$ cat config.mk
export PLATFORM = ihp-sg13g2
export DESIGN_NAME = pipelined_ks_adder_flat
export DESIGN_NICKNAME = d
export VERILOG_FILES = /design/src/rtl/ks_pkg.sv /design/src/rtl/pipelined_ks_adder_if.sv /design/src/rtl/ks_prefix_level.sv /design/src/rtl/pipelined_ks_adder.sv /design/src/flat_wrapper.sv
export SDC_FILE = /design/constraint.sdc
export NUM_CORES = 1
export LEC_CHECK = 0
export BUFFER_PORTS_ARGS = -buffer_cell sg13g2_buf_2
export CORE_MARGIN = 22
export CORE_UTILIZATION = 50
export DETAILED_ROUTE_END_ITERATION = 7
export HOLD_SLACK_MARGIN = 0.02
export PLACE_DENSITY = 0.73
export SLEW_MARGIN = 25
export SYNTH_ARGS = -nofsm -noshare
export SYNTH_HDL_FRONTEND = slang
export SYNTH_HIERARCHICAL = 1
export SYNTH_SLANG_ARGS = --single-unit
export TNS_END_PERCENT = 100
$ cat constraint.sdc
create_clock -name clk -period 1.2 [get_ports clk]
set_clock_uncertainty 0.15 [all_clocks]
set_input_delay 0.18 -clock clk [delete_from_list [all_inputs] [get_ports clk]]
set_output_delay 0.18 -clock clk [all_outputs]
set_load 0.05 [all_outputs]
$ cat src/rtl/ks_pkg.sv
// Shared types and elaboration helpers for the pipelined Kogge-Stone adder.
package ks_pkg;

    typedef struct packed {
        logic p;
        logic g;
    } pg_t;

    function automatic int clog2(input int n);
        int r;
        r = 0;
        while ((1 << r) < n) begin
            r = r + 1;
        end
        return r;
    endfunction

    // Rank 0 plus one rank per group of prefix levels (the last one is the output register).
    function automatic int ks_latency(input int width, input int lps);
        int l;
        l = clog2(width);
        return (l + lps - 1) / lps + 1;
    endfunction

endpackage

$ cat src/rtl/pipelined_ks_adder_if.sv
// Valid/ready operand and result stream of the pipelined adder.
interface pipelined_ks_adder_if #(
    parameter int WIDTH = 32
);
    logic             in_valid;
    logic             in_ready;
    logic [WIDTH-1:0] in_a;
    logic [WIDTH-1:0] in_b;
    logic             in_cin;
    logic             in_sub;

    logic             out_valid;
    logic             out_ready;
    logic [WIDTH-1:0] out_sum;
    logic             out_cout;
    logic             out_ovf;
    logic             out_zero;

    modport master (
        output in_valid, in_a, in_b, in_cin, in_sub, out_ready,
        input  in_ready, out_valid, out_sum, out_cout, out_ovf, out_zero
    );

    modport slave (
        input  in_valid, in_a, in_b, in_cin, in_sub, out_ready,
        output in_ready, out_valid, out_sum, out_cout, out_ovf, out_zero
    );
endinterface

$ cat src/rtl/ks_prefix_level.sv
// One combinational Kogge-Stone prefix level: black cells at distance DIST, pass-through below.
module ks_prefix_level
    import ks_pkg::*;
#(
    parameter int WIDTH = 32,
    parameter int DIST  = 1
) (
    input  pg_t [WIDTH-1:0] pg_i,
    output pg_t [WIDTH-1:0] pg_o
);

    for (genvar gi = 0; gi < WIDTH; gi++) begin : g_bit
        if (gi >= DIST) begin : g_cell
            assign pg_o[gi].g = pg_i[gi].g | (pg_i[gi].p & pg_i[gi-DIST].g);
            assign pg_o[gi].p = pg_i[gi].p & pg_i[gi-DIST].p;
        end else begin : g_pass
            assign pg_o[gi] = pg_i[gi];
        end
    end

endmodule

$ cat src/rtl/pipelined_ks_adder.sv
// Pipelined Kogge-Stone adder/subtractor with one shared advance enable across all ranks.
module pipelined_ks_adder
    import ks_pkg::*;
#(
    parameter int WIDTH            = 32,
    parameter int LEVELS_PER_STAGE = 2
) (
    input logic                 clk,
    input logic                 rst_n,
    input logic                 flush,
    pipelined_ks_adder_if.slave bus
);

    localparam int L  = clog2(WIDTH);
    localparam int NS = ks_latency(WIDTH, LEVELS_PER_STAGE) - 1;

    logic adv;

    logic [WIDTH-1:0] bp_d;
    logic             c0_d;
    pg_t  [WIDTH-1:0] pg0_d;

    pg_t  [WIDTH-1:0] st_pg_q [NS];
    pg_t  [WIDTH-1:0] st_pg_d [NS];
    logic [WIDTH-1:0] st_p_q  [NS];
    logic [NS-1:0]    st_c0_q;
    logic [NS-1:0]    st_amsb_q;
    logic [NS-1:0]    st_bmsb_q;
    logic [NS-1:0]    st_vld_q;

    pg_t  [WIDTH-1:0] fin_pg;
    logic [WIDTH-1:0] fin_g;
    logic [WIDTH-1:0] unused_fin_p;
    logic [WIDTH-1:0] sum_d;
    logic             cout_d;
    logic             ovf_d;
    logic             zero_d;

    logic             out_valid_q;
    logic [WIDTH-1:0] out_sum_q;
    logic             out_cout_q;
    logic             out_ovf_q;
    logic             out_zero_q;

    assign adv = !out_valid_q || bus.out_ready;

    // Subtraction is A + ~B + 1; the carry-in is folded into the bit-0 generate.
    always_comb begin
        bp_d = bus.in_sub ? ~bus.in_b : bus.in_b;
        c0_d = bus.in_sub | bus.in_cin;
        for (int i = 0; i < WIDTH; i++) begin
            pg0_d[i].p = bus.in_a[i] ^ bp_d[i];
            pg0_d[i].g = bus.in_a[i] & bp_d[i];
        end
        pg0_d[0].g = pg0_d[0].g | (pg0_d[0].p & c0_d);
    end

    for (genvar gi = 0; gi < L; gi++) begin : g_level
        pg_t [WIDTH-1:0] pg_in;
        pg_t [WIDTH-1:0] pg_out;

        if (gi % LEVELS_PER_STAGE == 0) begin : g_from_rank
            assign pg_in = st_pg_q[gi / LEVELS_PER_STAGE];
        end else begin : g_chain
            assign pg_in = g_level[gi-1].pg_out;
        end

        ks_prefix_level #(
            .WIDTH (WIDTH),
            .DIST  (1 << gi)
        ) u_level (
            .pg_i (pg_in),
            .pg_o (pg_out)
        );
    end

    assign st_pg_d[0] = pg0_d;
    for (genvar gi = 1; gi < NS; gi++) begin : g_rank_in
        assign st_pg_d[gi] = g_level[gi*LEVELS_PER_STAGE-1].pg_out;
    end

    always_ff @(posedge clk) begin
        if (adv) begin
            for (int s = 0; s < NS; s++) begin
                st_pg_q[s] <= st_pg_d[s];
            end
            st_p_q[0]    <= bus.in_a ^ bp_d;
            st_c0_q[0]   <= c0_d;
            st_amsb_q[0] <= bus.in_a[WIDTH-1];
            st_bmsb_q[0] <= bp_d[WIDTH-1];
            for (int s = 1; s < NS; s++) begin
                st_p_q[s]    <= st_p_q[s-1];
                st_c0_q[s]   <= st_c0_q[s-1];
                st_amsb_q[s] <= st_amsb_q[s-1];
                st_bmsb_q[s] <= st_bmsb_q[s-1];
            end
        end
    end

    // Group generates after the last level are the carries out of each bit.
    assign fin_pg = g_level[L-1].pg_out;
    for (genvar gi = 0; gi < WIDTH; gi++) begin : g_fin
        assign fin_g[gi]        = fin_pg[gi].g;
        assign unused_fin_p[gi] = fin_pg[gi].p;
    end

    always_comb begin
        sum_d  = st_p_q[NS-1] ^ {fin_g[WIDTH-2:0], st_c0_q[NS-1]};
        cout_d = fin_g[WIDTH-1];
        ovf_d  = (st_amsb_q[NS-1] == st_bmsb_q[NS-1]) && (sum_d[WIDTH-1] != st_amsb_q[NS-1]);
        zero_d = ~|sum_d;
    end

    always_ff @(posedge clk or negedge rst_n) begin
        if (!rst_n) begin
            st_vld_q    <= '0;
            out_valid_q <= 1'b0;
            out_sum_q   <= '0;
            out_cout_q  <= 1'b0;
            out_ovf_q   <= 1'b0;
            out_zero_q  <= 1'b0;
        end else if (flush) begin
            st_vld_q    <= '0;
            out_valid_q <= 1'b0;
        end else if (adv) begin
            st_vld_q[0] <= bus.in_valid;
            for (int s = 1; s < NS; s++) begin
                st_vld_q[s] <= st_vld_q[s-1];
            end
            out_valid_q <= st_vld_q[NS-1];
            out_sum_q   <= sum_d;
            out_cout_q  <= cout_d;
            out_ovf_q   <= ovf_d;
            out_zero_q  <= zero_d;
        end
    end

    // in_ready is combinational from out_ready through adv.
    assign bus.in_ready  = adv;
    assign bus.out_valid = out_valid_q;
    assign bus.out_sum   = out_sum_q;
    assign bus.out_cout  = out_cout_q;
    assign bus.out_ovf   = out_ovf_q;
    assign bus.out_zero  = out_zero_q;

endmodule

$ cat src/flat_wrapper.sv
// flat-port wrapper written by rule: the top's interface ports become plain ports
module pipelined_ks_adder_flat import ks_pkg::*;
#(
    parameter int WIDTH            = 32,
    parameter int LEVELS_PER_STAGE = 2
)
  (clk, rst_n, flush, bus_in_valid, bus_in_a, bus_in_b, bus_in_cin, bus_in_sub, bus_out_ready, bus_in_ready, bus_out_valid, bus_out_sum, bus_out_cout, bus_out_ovf, bus_out_zero);
  pipelined_ks_adder_if #(.WIDTH(WIDTH)) bus_i ();
  input logic clk;
  input logic rst_n;
  input logic flush;
  input wire logic [$bits(bus_i.in_valid)-1:0] bus_in_valid;
  input wire logic [$bits(bus_i.in_a)-1:0] bus_in_a;
  input wire logic [$bits(bus_i.in_b)-1:0] bus_in_b;
  input wire logic [$bits(bus_i.in_cin)-1:0] bus_in_cin;
  input wire logic [$bits(bus_i.in_sub)-1:0] bus_in_sub;
  input wire logic [$bits(bus_i.out_ready)-1:0] bus_out_ready;
  output wire logic [$bits(bus_i.in_ready)-1:0] bus_in_ready;
  output wire logic [$bits(bus_i.out_valid)-1:0] bus_out_valid;
  output wire logic [$bits(bus_i.out_sum)-1:0] bus_out_sum;
  output wire logic [$bits(bus_i.out_cout)-1:0] bus_out_cout;
  output wire logic [$bits(bus_i.out_ovf)-1:0] bus_out_ovf;
  output wire logic [$bits(bus_i.out_zero)-1:0] bus_out_zero;
  assign bus_i.in_valid = bus_in_valid;
  assign bus_i.in_a = bus_in_a;
  assign bus_i.in_b = bus_in_b;
  assign bus_i.in_cin = bus_in_cin;
  assign bus_i.in_sub = bus_in_sub;
  assign bus_i.out_ready = bus_out_ready;
  assign bus_in_ready = bus_i.in_ready;
  assign bus_out_valid = bus_i.out_valid;
  assign bus_out_sum = bus_i.out_sum;
  assign bus_out_cout = bus_i.out_cout;
  assign bus_out_ovf = bus_i.out_ovf;
  assign bus_out_zero = bus_i.out_zero;
  pipelined_ks_adder #(.WIDTH(WIDTH), .LEVELS_PER_STAGE(LEVELS_PER_STAGE)) u_core (.clk(clk), .rst_n(rst_n), .flush(flush), .bus(bus_i));
endmodule
$ cat ihp-sg13g2_excerpts/config.mk
# Some lines of ihp-sg13g2/config.mk
# The design's config.mk overrides what is set with ?=.
export DONT_USE_CELLS += \
sg13g2_lgcp_1 \
sg13g2_sighold \
sg13g2_slgcp_1 \
sg13g2_dfrbp_2
export MIN_ROUTING_LAYER    ?= Metal2
export MAX_ROUTING_LAYER    ?= Metal5
$ cat ihp-sg13g2_excerpts/tech.lef
# Some lines of ihp-sg13g2/lef/sg13g2_tech.lef
LAYER Metal2
  TYPE ROUTING ;
  DIRECTION VERTICAL ;
  PITCH 0.48 ;
  WIDTH 0.20 ;
END Metal2
LAYER Metal3
  TYPE ROUTING ;
  DIRECTION HORIZONTAL ;
  PITCH 0.42 ;
  WIDTH 0.20 ;
END Metal3
LAYER Metal4
  TYPE ROUTING ;
  DIRECTION VERTICAL ;
  PITCH 0.48 ;
  WIDTH 0.20 ;
END Metal4
LAYER Metal5
  TYPE ROUTING ;
  DIRECTION HORIZONTAL ;
  PITCH 0.42 ;
  WIDTH 0.20 ;
END Metal5
# Some lines of ihp-sg13g2/lef/sg13g2_stdcell.lef
SITE CoreSite
  CLASS CORE ;
  SIZE 0.48 BY 3.78 ;
END CoreSite
$ cat ihp-sg13g2_excerpts/setRC.tcl
# Some lines of ihp-sg13g2/setRC.tcl
# Resistance in kohm and capacitance in pF, per um of wire. Final timing uses extracted values instead.
set_layer_rc -layer Metal2 -resistance 2.53519E-03 -capacitance 1.69121E-04
set_layer_rc -layer Metal3 -resistance 1.54329E-03 -capacitance 1.82832E-04
set_layer_rc -layer Metal4 -resistance 6.31424E-04 -capacitance 1.66454E-04
set_layer_rc -layer Metal5 -resistance 6.84051E-04 -capacitance 8.57431E-05
set_wire_rc -signal -resistance 2.07259E-03 -capacitance 1.73072E-04
set_wire_rc -clock -resistance 2.48603E-03 -capacitance 1.44812E-04
$ cat ihp-sg13g2_excerpts/cells.lib
/* Excerpt of the cell library that the flow read, with its values unchanged. Cells: for some kinds
   of gate, the type with the most total area after synthesis. It also covers part of the worst
   setup path after synthesis. Some of that path's arcs have their delay table, with only the index
   points near the path's slews and loads. Other cells, attributes and tables are omitted. */
/* ihp-sg13g2/lib/sg13g2_stdcell_typ_1p20V_25C.lib */
library (sg13g2_stdcell_typ_1p20V_25C) {
  delay_model : table_lookup;
  capacitive_load_unit (1,pf);
  leakage_power_unit : "1pW";
  time_unit : "1ns";
  voltage_unit : "1V";
  input_threshold_pct_fall : 50;
  input_threshold_pct_rise : 50;
  nom_temperature : 25;
  nom_voltage : 1.2;
  output_threshold_pct_fall : 50;
  output_threshold_pct_rise : 50;
  slew_lower_threshold_pct_fall : 20;
  slew_lower_threshold_pct_rise : 20;
  slew_upper_threshold_pct_fall : 80;
  slew_upper_threshold_pct_rise : 80;
  operating_conditions (sg13g2_stdcell_typ_1p20V_25C) {
    process : 1;
    temperature : 25;
    voltage : 1.2;
  }
  lu_table_template (TIMING_DELAY_7x7ds1) {
    variable_1 : input_net_transition;
    variable_2 : total_output_net_capacitance;
  }
  cell (sg13g2_a21o_1) {
    area : 12.7008;
    cell_leakage_power : 158.296;
    pin (X) {
      direction : "output";
      function : "((A1*A2)+B1)";
    }
    pin (A1) {
      direction : "input";
      capacitance : 0.00271758;
    }
    pin (A2) {
      direction : "input";
      capacitance : 0.00280734;
    }
    pin (B1) {
      direction : "input";
      capacitance : 0.00263163;
    }
  }
  cell (sg13g2_a21oi_1) {
    area : 9.072;
    pin (Y) {
      direction : "output";
      function : "!((A1*A2)+B1)";
      timing () {
        related_pin : "A1";
        timing_sense : negative_unate;
        timing_type : combinational;
        cell_rise (TIMING_DELAY_7x7ds1) {
          index_1 ("0.0966, 0.174");
          index_2 ("0.001, 0.0234");
          values ( \
            "0.0726478, 0.211162", \
            "0.0867366, 0.238452" \
          );
        }
      }
    }
    pin (A1) {
      direction : "input";
      capacitance : 0.00301392;
    }
    pin (A2) {
      direction : "input";
      capacitance : 0.00304949;
    }
    pin (B1) {
      direction : "input";
      capacitance : 0.00287829;
    }
  }
  cell (sg13g2_buf_2) {
    area : 9.072;
    pin (X) {
      direction : "output";
      function : "A";
      timing () {
        related_pin : "A";
        timing_sense : positive_unate;
        timing_type : combinational;
        cell_fall (TIMING_DELAY_7x7ds1) {
          index_1 ("0.0186, 0.0966, 0.174");
          index_2 ("0.0468, 0.078, 0.1296");
          values ( \
            "0.122568, 0.157706, 0.215185", \
            "0.160149, 0.195372, 0.252816", \
            "0.185907, 0.221283, 0.278717" \
          );
        }
      }
    }
    pin (A) {
      direction : "input";
      capacitance : 0.00261926;
    }
  }
  cell (sg13g2_buf_4) {
    area : 14.5152;
    pin (X) {
      direction : "output";
      function : "A";
      timing () {
        related_pin : "A";
        timing_sense : positive_unate;
        timing_type : combinational;
        cell_rise (TIMING_DELAY_7x7ds1) {
          index_1 ("0.0186, 0.0966, 0.174");
          index_2 ("0.001, 0.0936, 0.156");
          values ( \
            "0.0708627, 0.146472, 0.190494", \
            "0.112562, 0.189354, 0.233147", \
            "0.142069, 0.221334, 0.264958" \
          );
        }
      }
    }
    pin (A) {
      direction : "input";
      capacitance : 0.00370215;
    }
  }
  cell (sg13g2_dfrbpq_1) {
    area : 48.9888;
    cell_leakage_power : 510.516;
    pin (Q) {
      direction : "output";
      function : "IQ";
      timing () {
        related_pin : "CLK";
        timing_sense : non_unate;
        timing_type : rising_edge;
        cell_rise (TIMING_DELAY_7x7ds1) {
          index_1 ("0.0186, 0.0966");
          index_2 ("0.0234, 0.039, 0.0648, 0.108");
          values ( \
            "0.221556, 0.264872, 0.336742, 0.456284", \
            "0.259702, 0.303134, 0.374646, 0.494267" \
          );
        }
      }
    }
    pin (CLK) {
      direction : "input";
      capacitance : 0.00276968;
    }
    pin (D) {
      direction : "input";
      capacitance : 0.00141962;
    }
    pin (RESET_B) {
      direction : "input";
      capacitance : 0.00508666;
    }
    ff (IQ,IQN) {
      clear : "RESET_B'";
      clocked_on : "CLK";
      next_state : "D";
    }
  }
  cell (sg13g2_inv_4) {
    area : 10.8864;
    pin (Y) {
      direction : "output";
      function : "!(A)";
      timing () {
        related_pin : "A";
        timing_sense : negative_unate;
        timing_type : combinational;
        cell_fall (TIMING_DELAY_7x7ds1) {
          index_1 ("0.0186, 0.0966");
          index_2 ("0.001, 0.0936");
          values ( \
            "0.0162646, 0.0721143", \
            "0.0319803, 0.117677" \
          );
        }
      }
    }
    pin (A) {
      direction : "input";
      capacitance : 0.0112211;
    }
  }
  cell (sg13g2_mux2_1) {
    area : 18.144;
    cell_leakage_power : 246.339;
    pin (X) {
      direction : "output";
      function : "(!S*A0)+(S*A1)";
    }
    pin (A0) {
      direction : "input";
      capacitance : 0.00278055;
    }
    pin (A1) {
      direction : "input";
      capacitance : 0.00288461;
    }
    pin (S) {
      direction : "input";
      capacitance : 0.00505031;
    }
  }
  cell (sg13g2_nor2b_1) {
    area : 9.072;
    pin (Y) {
      direction : "output";
      function : "!(A+!B_N)";
      timing () {
        related_pin : "B_N";
        timing_sense : positive_unate;
        timing_type : combinational;
        cell_rise (TIMING_DELAY_7x7ds1) {
          index_1 ("0.174, 0.3294, 0.6408");
          index_2 ("0.001, 0.0234");
          values ( \
            "0.126989, 0.258726", \
            "0.15766, 0.290193", \
            "0.199678, 0.335331" \
          );
        }
      }
    }
    pin (A) {
      direction : "input";
      capacitance : 0.00292348;
    }
    pin (B_N) {
      direction : "input";
      capacitance : 0.00226593;
    }
  }
}
Cells and area after synthesis, for the excerpt's cell types
cells by type
  cell type         number  total area (um^2)
  dfrbpq_1          304     14892.6
  mux2_1            195     3538.1
  a21o_1            129     1638.4
  a21oi_1           72      653.2
  buf_4             26      377.4
  buf_2             19      172.4
  inv_4             1       10.9
  nor2b_1           1       9.1
  other types (16)  496     4666.6
  all cells         1243    25958.6

Cell delays on the worst setup path before layout
Ideal clock, no wire load.

start of the path
  path type = register -> register
  clock arrival at the launching flip-flop = 0.0000 ns

arc by arc
  cell type  pins    edge in and out  input transition (ns)  output load (pF)  cell delay (ns)  output arrival (ns)
  dfrbpq_1   CLK->Q  rise->rise       0.0000                 0.0523            0.2928           0.2928
  nor2b_1    B_N->Y  rise->rise       0.2189                 0.0039            0.1527           0.4455
  buf_4      A->X    rise->rise       0.0533                 0.0318            0.1147           0.5603
  inv_4      A->Y    rise->fall       0.0495                 0.0183            0.0351           0.5954
  buf_4      A->X    fall->fall       0.0253                 0.0260            0.0830           0.6784
  buf_2      A->X    fall->fall       0.0348                 0.0774            0.1648           0.8433
  a21oi_1    A1->Y   fall->rise       0.1271                 0.0014            0.0808           0.9241

at the end point
  data arrival time = 0.9241 ns
  required time = 0.9268 ns
  slack = 0.0028 ns

==> impl_metrics.tcl <==
set metrics [dict create \
    status "finished, violations left" \
    violations "negative setup slack" \
    drv_fanout 0 \
    drive_gt1_share_pct 14.48 \
    setup_violations 40 \
    taps 0 \
    worst_pin_slew_ns 0.2218 \
    swShare_pct 19.73 \
    die_w_um 263.6 \
    p_seq_share_pct 56.9 \
    crit_start "u_core/bus.out_valid" \
    timing.reg2reg.setup_slack_ns -0.03 \
    ir_drop_uv 9102 \
    hold_ws_ns 0.06955 \
    crit_arrival_ns 0.94 \
    grt_usage_pct 8.254 \
    clockBufferDepth 3 \
    critPathMaxFanout 3 \
    netlist_instances 1141 \
    grt_pass1_wl_um 66920 \
    totalWireLength_um 43860 \
    root_buffer "buf_8" \
    layout_common_cells "dfrbpq_1 (283), tiehi (245), mux2_1 (175), a21o_1 (129), buf_2 (128)" \
    grt_pass1_vias 9707 \
    fin_nets 1746 \
    gr-total-overflow 0 \
    via_count 8975 \
    cts_sinks 284 \
    syn_to_final_growth_pct 29.70 \
    place_area_sq_um 27550 \
    max_freq_ghz 0.7861 \
    grt_max_degree 9 \
    yosys_warnings 11 \
    initial_core_util_pct 51.01 \
    min_from "bus_in_sub" \
    design_area_sq_um 31270 \
    syn_avg_cell_area_sq_um 21.13 \
    worstSetupPathType "reg -> out" \
    tritoncts "built" \
    clock_latency_ns 0.31 \
    ioPinCount 108 \
    r2r-start "u_core/bus.out_valid" \
    fp.coreArea_sq_um 47260 \
    synth_area_sq_um 24110 \
    worstPathRequired_ns 0.87 \
    cap_violations 0 \
    finalWorstSetupSlack_ns -0.07207 \
    p_int_w 0.02156 \
    timing.final.crit_period_ns 1.272 \
    drv_slew 0 \
    fp.dieArea_sq_um 69480 \
    wl_metal3_um 20820 \
    cts.htree.levels 3 \
    wl_per_cell_um 26.14 \
    final_hold_viol_count 0 \
    drc 0 \
    dr.pass1.iters 4 \
    wl_metal2_um 22600 \
    fillCellCount 2133 \
    portBuffers 107 \
    diodes 0 \
    combPwrFrac_pct 12.9 \
    finalCritPeriodShare_pct 106.0 \
    powerDensity_nw_per_um2 859.1 \
    fp.dieH_um 263.6 \
    place_congestion 0.5139 \
    final_util_pct 66.16 \
    leakagePower_nw 1256 \
    slew_headroom_pct 91.15 \
    clkPwrFrac_pct 30.2 \
    ant_nets 0 \
    numCtsBuffers 45 \
    vias_per_cell 5.349 \
    worst_setup_path_end_kind "output port" \
    p_switching_w 0.005299 \
    core.rowCount 57 \
    wl_metal4_um 438 \
    rsz0062_at_grt "yes" \
    path_clk_slew_ns 0.03 \
    antenna_found_initial 0 \
    first_iter_violations 258 \
    hold_path_class "in -> reg" \
    start_kind "register" \
    dp_hpwl_um 33630 \
    final_common_cell "dfrbpq_1" \
]
-- what timing repair did --
item	in CTS	in global routing
hold endpoints to repair	74	0
setup buffers	13	9
endpoints found under the setup margin	18	169
hold buffers	69	0
gates cloned	0	0
pin swaps	7	12
resized for setup	25	36
-- final timing paths --
kind                                     endpoint  depth (start not counted)
hold reg to reg                 u_core/st_c0_q[1]                          2
hold / removal                u_core/st_bmsb_q[0]                          3
setup reg to reg            u_core/st_pg_q[0][94]                          8
max in group asynchronous  u_core/bus.out_sum[16]                          3
min in group asynchronous  u_core/bus.out_sum[26]                          2
setup / recovery                     bus_in_ready                          6
-- sequential cells by signal, indices dropped and copies added (netlist names), 3 cells and up --
name,flops
u_core/bus.out_sum,32
u_core/st_amsb_q,3
u_core/st_bmsb_q,3
u_core/st_c0_q,3
u_core/st_p_q,96
u_core/st_pg_q,140
u_core/st_vld_q,3
-- power groups by stage --
stage	sequential [W]	clock (W)	combinational, W
3_5_place_dp	0.0154	0	0.00321
6_report	0.0153	0.00810	0.00347
4_1_cts	0.0153	0.00817	0.00342
5_1_grt	0.0155	0.00847	0.00378
3_3_place_gp	0.0154	0	0.00317
2_1_floorplan	0.0156	0	0.00177
-- area by class of cell --
cell class	instances	area [sq um]	share of cell area (%)
clock inverter	1	10.89	0.03481
clock buffer	49	2027	6.481
tie	245	1778	5.686
inverter	36	225.0	0.7195
multi-input combinational	739	9195	29.41
timing repair buffer	324	4121	13.18
sequential	284	13910	44.50
-- worst max-delay path: stages (launching register included) --
cell      delay (ns)
dfrbpq_1        0.18
nor2b_2         0.12
buf_8           0.10
inv_16          0.03
buf_16          0.07
buf_16          0.07
buf_16          0.07
-- stage by stage --
step           std cells  power [W]  setup TNS [ns]  setup slack, ns
6_report            1678    0.02686         -0.4543         -0.07207
2_1_floorplan       1385    0.01733               0         0.002753
5_1_grt             1678    0.02770          -5.488          -0.1491
3_3_place_gp        1536    0.01854        -0.04238         -0.04238
4_1_cts             1669    0.02691          -3.370          -0.1079
3_5_place_dp        1538    0.01861          -1.487          -0.2656
-- routing by layer --
metal   up-vias  share of wire, %  global-route usage (%)
Metal3       79                47                   14.34
Metal4        0               1.0                       0
Metal5        -                 0                       0
Metal2     3959                52                   19.14
Metal1     4937                 -                       -
Power figures use the tool's default switching activity.
